===== src/rtl/fifo_pkg.sv =====
// ============================================================================
// Module   : fifo_pkg
// Purpose  : Shared payload type and output-buffer depth for the fifo family.
// Revision : 1.0 - initial release
// ============================================================================
`default_nettype none

package fifo_pkg;

  typedef logic [7:0] DATA_T;

  localparam int DEPTH = 3;

  // Buffer pointers step 0 -> 1 -> 2 -> 0.
  function automatic logic [1:0] next_ptr(input logic [1:0] ptr);
    return (ptr == 2'(DEPTH - 1)) ? 2'd0 : ptr + 2'd1;
  endfunction

endpackage

`default_nettype wire


===== src/rtl/stream_buf.sv =====
// ============================================================================
// Module   : stream_buf
// Purpose  : 3-entry circular register buffer with write-enable and dequeue.
// Revision : 1.0 - initial release
// ============================================================================
`default_nettype none

module stream_buf
  import fifo_pkg::*;
(
  input  logic       clk,
  input  logic       reset_n,
  input  logic       clear,
  input  logic       wr_en,
  input  DATA_T      wr_data,
  input  logic       deq,
  output logic [1:0] count,
  output DATA_T      rd_data
);

  DATA_T      r_mem [DEPTH];
  logic [1:0] r_head;
  logic [1:0] r_tail;
  logic [1:0] r_count;

  always_ff @(posedge clk or negedge reset_n) begin
    if (!reset_n) begin
      r_head  <= 2'd0;
      r_tail  <= 2'd0;
      r_count <= 2'd0;
      for (int i = 0; i < DEPTH; i++) r_mem[i] <= '0;
    end else if (clear) begin
      r_head  <= 2'd0;
      r_tail  <= 2'd0;
      r_count <= 2'd0;
    end else begin
      if (wr_en) begin
        r_mem[r_tail] <= wr_data;
        r_tail        <= next_ptr(r_tail);
      end
      if (deq) r_head <= next_ptr(r_head);
      r_count <= r_count + {1'b0, wr_en} - {1'b0, deq};
    end
  end

  assign count   = r_count;
  // Zero the payload when empty so stale entries never leak to the consumer.
  assign rd_data = (r_count != 2'd0) ? r_mem[r_head] : '0;

endmodule

`default_nettype wire


===== src/rtl/fifo_stream_out.sv =====
// ============================================================================
// Module   : fifo_stream_out
// Purpose  : Fifo read-side adapter: credit-based pops into a valid/ready stream.
// Revision : 1.0 - initial release
// ============================================================================
`default_nettype none

module fifo_stream_out
  import fifo_pkg::*;
(
  input  logic       clk,
  input  logic       reset_n,
  input  logic       flush,
  output logic       r_req,
  input  logic       r_stall,
  input  DATA_T      r_data,
  output logic       m_valid,
  input  logic       m_ready,
  output DATA_T      m_data,
  output logic [1:0] occupancy
);

  logic       r_inflight;
  logic       w_deq;
  logic       w_capture;
  logic [2:0] w_credit;

  // A slot is reserved for every pop in flight so the returning beat always fits.
  assign w_credit  = {1'b0, occupancy} + {2'b00, r_inflight};
  assign r_req     = reset_n && !flush && (w_credit < 3'(DEPTH));
  assign w_capture = r_inflight && !flush;
  assign m_valid   = (occupancy != 2'd0);
  assign w_deq     = m_valid && m_ready;

  always_ff @(posedge clk or negedge reset_n) begin
    if (!reset_n) r_inflight <= 1'b0;
    else          r_inflight <= r_req && !r_stall;
  end

  stream_buf u_buf (
    .clk     (clk),
    .reset_n (reset_n),
    .clear   (flush),
    .wr_en   (w_capture),
    .wr_data (r_data),
    .deq     (w_deq),
    .count   (occupancy),
    .rd_data (m_data)
  );

endmodule

`default_nettype wire


===== config.mk =====
export PLATFORM = asap7
export DESIGN_NAME = fifo_stream_out
export DESIGN_NICKNAME = d
export VERILOG_FILES = /design/src/rtl/fifo_pkg.sv /design/src/rtl/stream_buf.sv /design/src/rtl/fifo_stream_out.sv
export SDC_FILE = /design/constraint.sdc
export NUM_CORES = 1
export LEC_CHECK = 0
export ABC_CLOCK_PERIOD_IN_PS = 200
export BUFFER_PORTS_ARGS = -buffer_cell BUFx2_ASAP7_75t_R
export CORE_UTILIZATION = 50
export CORNER = BC
export DETAILED_ROUTE_END_ITERATION = 10
export PLACE_DENSITY_LB_ADDON = 0.08
export SLEW_MARGIN = 20
export SYNTH_ARGS = -nofsm -noshare
export SYNTH_HDL_FRONTEND = slang
export SYNTH_SLANG_ARGS = --single-unit

===== constraint.sdc =====
# times in ps, capacitances in fF
create_clock -name clk -period 200 [get_ports clk]
set_clock_uncertainty 5 [all_clocks]
set_input_delay 30 -clock clk [delete_from_list [all_inputs] [get_ports clk]]
set_output_delay 30 -clock clk [all_outputs]
set_load 10 [all_outputs]

==> flow_summary.yaml, run 1 <==
clocking:
  cts_sinks: 31
  cts.path.max_buffers: 2
  cts_buffers: 5
  htreeDepth: 2
  clk_pin_slew_worst_paths_ps: 21
  cts_tree: "built"
  hold_buffers: 0
  clkLatencyLatePin_ps: 37
  cts_root_buf: "BUFx2"
drt:
  first_pass_iters: 4
  num_vias: 2083
  drt-total-wl_um: 568
  drt_iter0_markers: 72
  ant_nets: 0
  viasPerCell: 6.85
  route.detailed.wl_per_inst_um: 1.87
  drc: 0
die:
  floorplan.initialDensity: 0.514
  die_x_um: 9.45
  fp-row-count: 27
  core_sq_um: 53.9
  die_h_um: 9.45
  ios: 25
  die_area_sq_um: 89.2
cells_and_area:
  instances_no_fill: 304
  final_nets: 263
  final_cell_area_sq_um: 32.1
  drive_gt1_frac: 0.420
  area_growth_pct: 15.8
  antenna_cells: 0
placed_design:
  place.gp.congestion: 0.551
  portBuffers: 24
  dp.cells: 292
  dp_hpwl_um: 413
  placed_cell_area_sq_um: 30.6
timing:
  final_hold_viol_count: 0
  max_slew_margin: 0.783
  slew_viol_final: 0
  tightest_slew_ps: 69.4
  post-route-worst-setup-slack_ps: -10.6
  rsz0062_at_grt: "true"
  period_needed_ps: 211
  fmax_mhz: 4750
  setup_tns_ps: -74.9
  setup_viol: 8
  fin_crit_sh: 1.05
status:
  violations: "setup timing"
  status: "finished, violations left"
worst_setup_path:
  worst_ep_arrival_time_ps: 176
  crit_buf_inv: 2
  crit_path_start_kind: "flip-flop"
  end_kind: "output pin"
  critPathRequiredTime_ps: 165
  slowest_delay_ps: 48
  cp_cell_sequence: "BUFx6f, NAND2x1, OA211x2, OA21x2, BUFx6f"
  crit_top_cell: "BUFx6f"
  slowest_stage: "DFFASRHQNx1"
  cp.depth: 5
  r2r_cells: 3
  crit_family: "flip-flops"
  critical_path_class: "flip-flop to output pin"
  cp_max_fo: 14
pwr:
  sw_frac_of_total: 0.354
  pwr-share-comb: 0.293
  internal-power_mw: 0.310
  peakVddDrop_v: 0.00287
  power_density_nw_per_um2: 14900
  pwr-share-seq: 0.451
  power.switching_mw: 0.170
  power.total_mw: 0.480
  power_frac_clock: 0.256
  p_leak_nw: 17.2
worst_hold_path:
  hp-class: "input pin to flip-flop"
  min_delay_path_depth: 3
grt:
  grt_pass1_vias: 1887
  overflow: 0
  grt_max_degree: 32
  grt.total_usage: 0.0815
  grt_pass1_wl_um: 901
synth:
  syn-cell-area_sq_um: 27.7
  synth_warnings: 1
  seq_area_frac_synth: 0.424
  yosys_register_bits: 31
  syn_avg_cell_area_sq_um: 0.141
  yosysUniqueCellTypes: 29
  syn_inst: 196
flow_run:
  maxCapViolCount: 0
worst min-delay path: stages:
cell and delay, ps:
BUFx2 10, INVx1 4, AND2x2 13
power by group through the flow:
stage | Sequential (mW) | Clock, mW | Combinational (mW)
after floorplan | 0.217 | 0 | 0.119
after global placement | 0.223 | 0 | 0.132
after detailed placement | 0.223 | 0 | 0.133
after CTS | 0.217 | 0.124 | 0.139
after global routing | 0.218 | 0.131 | 0.146
final | 0.216 | 0.123 | 0.140
layer usage:
metal	wire length, um	global-route usage	part of all wire
M7	0	0	0
M6	0	0	0
M5	26	0.0333	0.046
M4	46	0.0259	0.081
M3	295	0.168	0.52
M2	199	0.170	0.35
cells by family (layout without fill, tap and decap cells):
logic type      count (synthesis)  in the layout  share of synthesized area
simple gates                   59             59                      0.224
buf+inv                        53             77                      0.153
compound gates                 52             52                      0.198
flops                          31             31                      0.424
other cells                     1             31                    0.00158
cells in the mapped netlist (all sizes together):
cell       number  area share
DFFASRHQN      31        0.42
AND4            5       0.020
TIEHI           1      0.0016
AOI21           3       0.013
AO21           10       0.036
OA211           9       0.038
AND2            4       0.013
NAND2          11       0.037
OR2             1      0.0032
AND3           11       0.039
BUF            21       0.097
OA21           28        0.10
OR5            16       0.067
OAI21           2      0.0084
AND5            8       0.034
NOR2            1      0.0032
OR4             2      0.0079
INV            32       0.056
layout make-up:
| cell class | count | area (sq um) |
|---|---|---|
| clock buffers | 6 | 0.437 |
| clock inverters | 1 | 0.0729 |
| fillers | 303 | 21.8 |
| inverters | 32 | 1.55 |
| multi-input cells | 111 | 11.7 |
| flip-flops and latches | 31 | 11.8 |
| well taps | 54 | 1.57 |
| tie cells | 31 | 1.36 |
| repair buffers | 38 | 3.69 |
what timing repair did:
item                                    CTS  global route
pin swaps                                 0             1
setup buffers                             3             1
cloned                                    1             0
gates resized for setup                  26             0
endpoints found under the setup margin   10            10
per-stage QoR:
step / utilization / setup slack, ps / hold slack (ps)
final: 0.595 / -10.6 / 1.89
after global placement: 0.567 / 26.0 / 35.8
after detailed placement: 0.567 / 24.1 / 36.7
after CTS: 0.594 / -10.5 / 1.05
after floorplan: - / 33.0 / 8.10
after global routing: 0.595 / -16.8 / 0.129
final timing paths:
| path | from | to | slack, ps |
|---|---|---|---|
| worst max-delay path | u_buf.r_head[1] | m_data[0] | -11 |
| worst min-delay path | r_stall | r_inflight | 2 |
| worst max register to register | u_buf.r_tail[0] | u_buf.r_mem[15] | 29 |
| worst min register to register | u_buf.r_mem[21] | u_buf.r_mem[21] | 37 |
| max in group asynchronous | reset_n | u_buf.r_mem[7] | 161 |
| min in group asynchronous | reset_n | u_buf.r_mem[22] | 10 |
flip-flops by register name (all words and copies together), names as in the netlist:
register and flops:
u_buf.r_tail 2, u_buf.r_head 2, u_buf.count 2, u_buf.r_mem 24, r_inflight 1
cells in the final DEF, fill, tap and decap left out, types with 2 or more instances in the layout:
cell	instances
AND2x2	4
AND3x1	10
AND4x1	2
AND4x2	3
AND5x1	8
AO21x1	2
AO21x2	8
AOI21x1	3
BUFx2	21
BUFx3	13
BUFx6f	10
DFFASRHQNx1	31
INVx1	28
INVx2	3
NAND2x1	10
OA211x2	9
OA21x2	28
OAI21x1	2
OR5x1	16
TIEHIx1	31
Note: power is estimated with default switching activity, not from simulation.
==> inputs of run 2 (changes only) <==
CORE_ASPECT_RATIO = 1.5   (was default)
==> flow_summary.yaml, run 2 (synthesized netlist as in run 1, its figures left out) <==
cells_and_area:
  utilization: 0.607
  fillers: 348
  drive_gt1_frac: 0.422
  largest_reg_flops: 24
  instances_no_fill: 317
  area_growth_pct: 18.0
  antenna_cells: 0
  final_cell_area_sq_um: 32.7
  layout_common_cells: "DFFASRHQNx1 (31), TIEHIx1 (31), INVx1 (28), OA21x2 (28), BUFx2 (21)"
  final_nets: 263
  largest-register: "u_buf.r_mem"
die:
  die_area_sq_um: 89.8
  core_sq_um: 53.9
  die_x_um: 8.08
  ios: 25
  die_h_um: 11.1
  fp-row-count: 33
  floorplan.initialDensity: 0.514
worst_setup_path:
  critPathRequiredTime_ps: 165
  slowest_stage: "DFFASRHQNx1"
  worst_ep_arrival_time_ps: 176
  slowest_delay_ps: 48
  r2r_start: "r_inflight"
  cp_cell_sequence: "BUFx6f, NAND2x1, OA211x2, OA21x2, BUFx6f"
  crit_top_cell: "BUFx6f"
  end_kind: "output pin"
  crit_buf_inv: 2
  crit_path_start_kind: "flip-flop"
  critical_path_class: "flip-flop to output pin"
  startpoint: "u_buf.r_head[1]"
  cp_max_fo: 14
  crit_family: "flip-flops"
drt:
  num_vias: 2020
  drc: 0
  drt-total-wl_um: 535
  ant_nets: 0
  viasPerCell: 6.37
  route.detailed.wl_per_inst_um: 1.69
  first_pass_iters: 4
  drt_iter0_markers: 49
clocking:
  cts_root_buf: "BUFx2"
  htreeDepth: 2
  cts_buffers: 5
  cts.path.max_buffers: 2
  cts_tree: "built"
  clk_pin_slew_worst_paths_ps: 21
  cts_sinks: 31
  clkLatencyLatePin_ps: 37
pwr:
  peakVddDrop_v: 0.00346
  power_density_nw_per_um2: 15800
  pwr-share-comb: 0.266
  p_leak_nw: 17.5
  power_frac_clock: 0.317
  sw_frac_of_total: 0.320
  power.total_mw: 0.515
  internal-power_mw: 0.350
  power.switching_mw: 0.165
  pwr-share-seq: 0.417
timing:
  setup_tns_ps: -80.6
  final_hold_viol_count: 0
  tightest_slew_ps: 80.7
  max_slew_margin: 0.748
  holdWs_ps: 1.56
  period_needed_ps: 211
  fin_crit_sh: 1.06
  fmax_mhz: 4730
  slew_viol_final: 0
  setup_viol: 8
  post-route-worst-setup-slack_ps: -11.5
  rsz0062_at_grt: "true"
placed_design:
  dp.cells: 305
  dp_hpwl_um: 365
  placed_cell_area_sq_um: 30.9
  place.gp.congestion: 0.530
  portBuffers: 24
  preCtsSetupSlack_ps: 24.7
worst_hold_path:
  min_from: "r_stall"
  hp-class: "input pin to flip-flop"
flow_run:
  maxCapViolCount: 0
grt:
  grt_max_degree: 32
  grt_pass1_vias: 1778
  grt_pass1_wl_um: 864
  overflow: 0
  grt.total_usage: 0.0763
status:
  status: "finished, violations left"
  violations: "setup timing"
[run 2: cell types whose count changed in the layout (fill, tap and decap cells not counted)]
cell    change
BUFx8       +2
BUFx4f      +1
BUFx6f      -1
INVx3       -1
[run 2: per-layer routing]
metal	vias to the layer above	wire length, um	GRT usage
M1	768	-	-
M2	1117	207	0.172
M3	120	269	0.150
M4	15	45	0.0269
M5	0	12	0.0250
M6	0	0	0
M7	-	0	0
[run 2: area by class of cell]
class / instances / area (sq um) / area share
flip-flops and latches: 31 / 11.8 / 0.359
multi-input cells: 111 / 11.7 / 0.357
repair buffers: 38 / 3.66 / 0.112
well taps: 66 / 1.92 / 0.0588
inverters: 32 / 1.55 / 0.0473
tie cells: 31 / 1.36 / 0.0415
clock buffers: 8 / 0.787 / 0.0241
[run 2: worst register-to-register path, stage delays in order, from the launching register on]
cell and delay [ps]:
DFFASRHQNx1 54, BUFx3 29, OR4x2 48, AO21x2 24
[run 2: power by group through the flow]
stage	clock [mW]	sequential [mW]	combinational, mW
detailed placement	0	0.220	0.133
finish	0.163	0.215	0.137
floorplan	0	0.217	0.119
global placement	0	0.220	0.132
CTS	0.165	0.215	0.137
global route	0.171	0.216	0.143
[run 2: worst paths after layout]
check / to / slack, ps / depth (start not counted)
setup / recovery: m_data[2] / -11 / 5
hold / removal: r_inflight / 2 / 3
setup reg to reg: u_buf.r_mem[20] / 37 / 3
hold reg to reg: u_buf.r_mem[21] / 36 / 1
max in group asynchronous: u_buf.r_mem[1] / 161 / 2
min in group asynchronous: u_buf.count[0] / 6 / 2
[run 2: what timing repair did]
item,CTS,global route
setup buffers,1,2
gates cloned,1,0
resized for setup,26,1
hold buffers,0,0
endpoints found under the hold margin,0,0
endpoints found under the setup margin,9,9
==> inputs of run 3 (changes only) <==
SYNTH_HIERARCHICAL = 1   (was default)
SYNTH_MINIMUM_KEEP_SIZE = 0   (was default)
==> flow_summary.yaml, run 3 <==
pwr:
  internal-power_mw: 0.528
  power_density_nw_per_um2: 27700
  power_frac_clock: 0.191
  sw_frac_of_total: 0.389
  p_leak_nw: 17.6
  peakVddDrop_v: 0.0128
  pwr-share-comb: 0.497
  pwr-share-seq: 0.311
  power.switching_mw: 0.336
timing:
  post-route-worst-setup-slack_ps: -13.4
  rsz0062_at_grt: "true"
  final_hold_viol_count: 0
  slew_viol_final: 0
  max_slew_margin: 0.749
  setup_viol: 8
  fin_crit_sh: 1.07
  fmax_mhz: 4690
  tightest_slew_ps: 80.3
  period_needed_ps: 213
worst_hold_path:
  hp-class: "input pin to flip-flop"
  min_delay_path_depth: 2
worst_setup_path:
  slowest_delay_ps: 53
  crit_path_start_kind: "flip-flop"
  crit_end: "m_data[2]"
  critPathRequiredTime_ps: 165
  reg2reg_to: "u_buf/r_mem[14]"
  critical_path_class: "flip-flop to output pin"
  cp_cell_sequence: "BUFx3, NAND2x1, OA211x2, OA21x2, BUFx6f"
  slowest_stage: "DFFASRHQNx1"
  worst_ep_arrival_time_ps: 178
  rrSetupSlack_ps: 12
  end_kind: "output pin"
  r2r_start: "r_inflight"
  startpoint: "u_buf/r_head[0]"
  r2r_cells: 6
  cp_max_fo: 6
drt:
  first_pass_iters: 2
  drc: 0
  ant_nets: 0
  num_vias: 1689
  route.detailed.wl_per_inst_um: 1.53
  drt_iter0_markers: 25
  viasPerCell: 5.63
  drt-total-wl_um: 459
status:
  violations: "setup timing"
  status: "finished, violations left"
die:
  fp-row-count: 31
  floorplan.initialDensity: 0.520
  ios: 25
  die_area_sq_um: 82.6
  die_h_um: 10.6
  die_x_um: 7.76
  core_sq_um: 47.9
cells_and_area:
  layout_common_cells: "DFFASRHQNx1 (31), TIEHIx1 (31), OA21x2 (27), NAND2x1 (26), BUFx2 (25)"
  area_growth_pct: 25.3
  largest-register: "u_buf/r_mem"
  multi_input_area_sq_um: 10.8
  final_nets: 251
  final_cell_area_sq_um: 31.2
  drive_gt1_frac: 0.399
  largest_reg_flops: 24
  register_area_sq_um: 11.8
  antenna_cells: 0
  fillers: 278
synth:
  yosysUniqueCellTypes: 22
  synthArstFlopShare: 1.00
  ys_top_cells_by_area: "DFFASRHQNx1 (47%), OA21x2 (11%), NAND2x1 (9.5%)"
  synth.most_common_cell: "DFFASRHQNx1"
  yosysTopAreaCell: "DFFASRHQNx1"
  yosys_register_bits: 31
  syn-cell-area_sq_um: 24.9
  synth-main-ff-cell: "DFFASRHQNx1"
  syn_inst: 174
  synth_warnings: 33
  netlist.area_leader.share: 0.472
  syn_avg_cell_area_sq_um: 0.143
  synthTopCellsByCount: "DFFASRHQNx1 (31), NAND2x1 (27), OA21x2 (27)"
  seq_area_frac_synth: 0.472
clocking:
  clkLatencyLatePin_ps: 36
  cts_root_buf: "BUFx2"
  clk_pin_slew_worst_paths_ps: 21
  cts_sinks: 31
  cts.path.max_buffers: 2
  htreeDepth: 2
  cts_buffers: 5
  cts_tree: "built"
grt:
  grt_pass1_wl_um: 746
  grt_pass1_vias: 1617
  grt.total_usage: 0.0727
  overflow: 0
  grt_max_degree: 32
flow_run:
  maxCapViolCount: 0
placed_design:
  portBuffers: 24
  placed_cell_area_sq_um: 29.2
  place.gp.congestion: 0.498
  preCtsSetupSlack_ps: 16.6
  dp_hpwl_um: 333
run 3: cell count changes after synthesis, moves of 6 or more:
| cell | change |
|---|---|
| AND3x1 | -6 |
| NAND2x1 | +17 |
| AO21x1 | +8 |
| OR5x1 | -16 |
| BUFx6f | -6 |
| AO21x2 | -8 |
| NOR2x1 | +18 |
| INVx1 | -11 |
| AND5x1 | -8 |
run 3: repair_timing:
action / CTS / global route
endpoints found under the hold margin: 1 / 4
hold buffers: 1 / 4
resized for setup: 28 / 1
endpoints found under the setup margin: 8 / 9
setup buffers: 0 / 1
pin swaps: 0 / 5
gates cloned: 1 / 0
run 3: layout make-up:
class / count / area share
Sequential cell: 31 / 0.376
Multi-Input combinational cell: 111 / 0.348
Timing Repair Buffer: 38 / 0.118
Tap cell: 62 / 0.0579
Tie cell: 31 / 0.0434
Inverter: 20 / 0.0322
Clock buffer: 7 / 0.0248
run 3: per-layer routing:
| layer | part of all wire | routed length (um) | up-vias | global-route usage |
|---|---|---|---|---|
| M1 | - | - | 658 | - |
| M2 | 0.32 | 147 | 941 | 0.137 |
| M3 | 0.57 | 263 | 74 | 0.169 |
| M4 | 0.074 | 34 | 16 | 0.0220 |
| M5 | 0.031 | 14 | 0 | 0.0216 |
| M6 | 0 | 0 | 0 | 0 |
| M7 | 0 | 0 | - | 0 |
run 3: critical path, delay by kind of cell (launching register included):
| family | cells | cell delay, ps |
|---|---|---|
| flops | 1 | 53 |
| compound gates | 2 | 43 |
| simple gates | 1 | 6 |
| buf+inv | 2 | 38 |
run 3: cell families (layout without fill, tap and decap cells):
| group | Yosys count | after routing | share of synthesized area |
|---|---|---|---|
| other cells | 2 | 31 | 0.00351 |
| simple gates | 62 | 62 | 0.222 |
| buf+inv | 30 | 65 | 0.0972 |
| compound gates | 47 | 47 | 0.193 |
| flops | 31 | 31 | 0.472 |
| xor+xnor | 2 | 2 | 0.0129 |
run 3: how the worst min path moves through the flow:
stage | start | slack [ps] | to
2_1_floorplan | reset_n | 8 | r_inflight
3_3_place_gp | reset_n | 40 | r_inflight
3_5_place_dp | reset_n | 41 | r_inflight
4_1_cts | r_stall | 0.3 | r_inflight
5_1_grt | r_data[0] | 0.08 | u_buf/r_mem[16]
6_report | r_data[5] | 2 | u_buf/r_mem[21]
run 3: power by group through the flow:
stage          registers [mW]  logic, mW  clock network [mW]
2_1_floorplan           0.270      0.319                   0
3_3_place_gp            0.273      0.379                   0
3_5_place_dp            0.274      0.383                   0
4_1_cts                 0.271      0.426               0.168
5_1_grt                 0.271      0.444               0.174
6_report                0.269      0.430               0.165
run 3: metrics by stage:
step / cells / TNS, ps / hold slack, ps / util / power (mW)
after floorplan: 203 / 0 / 8.10 / - / 0.589
after global placement: 286 / 0 / 40.4 / 0.609 / 0.652
after detailed placement: 286 / 0 / 40.5 / 0.609 / 0.657
after CTS: 295 / -158 / 0.327 / 0.643 / 0.864
after global routing: 300 / -149 / 0.0842 / 0.652 / 0.888
final: 300 / -95.3 / 2.14 / 0.652 / 0.865
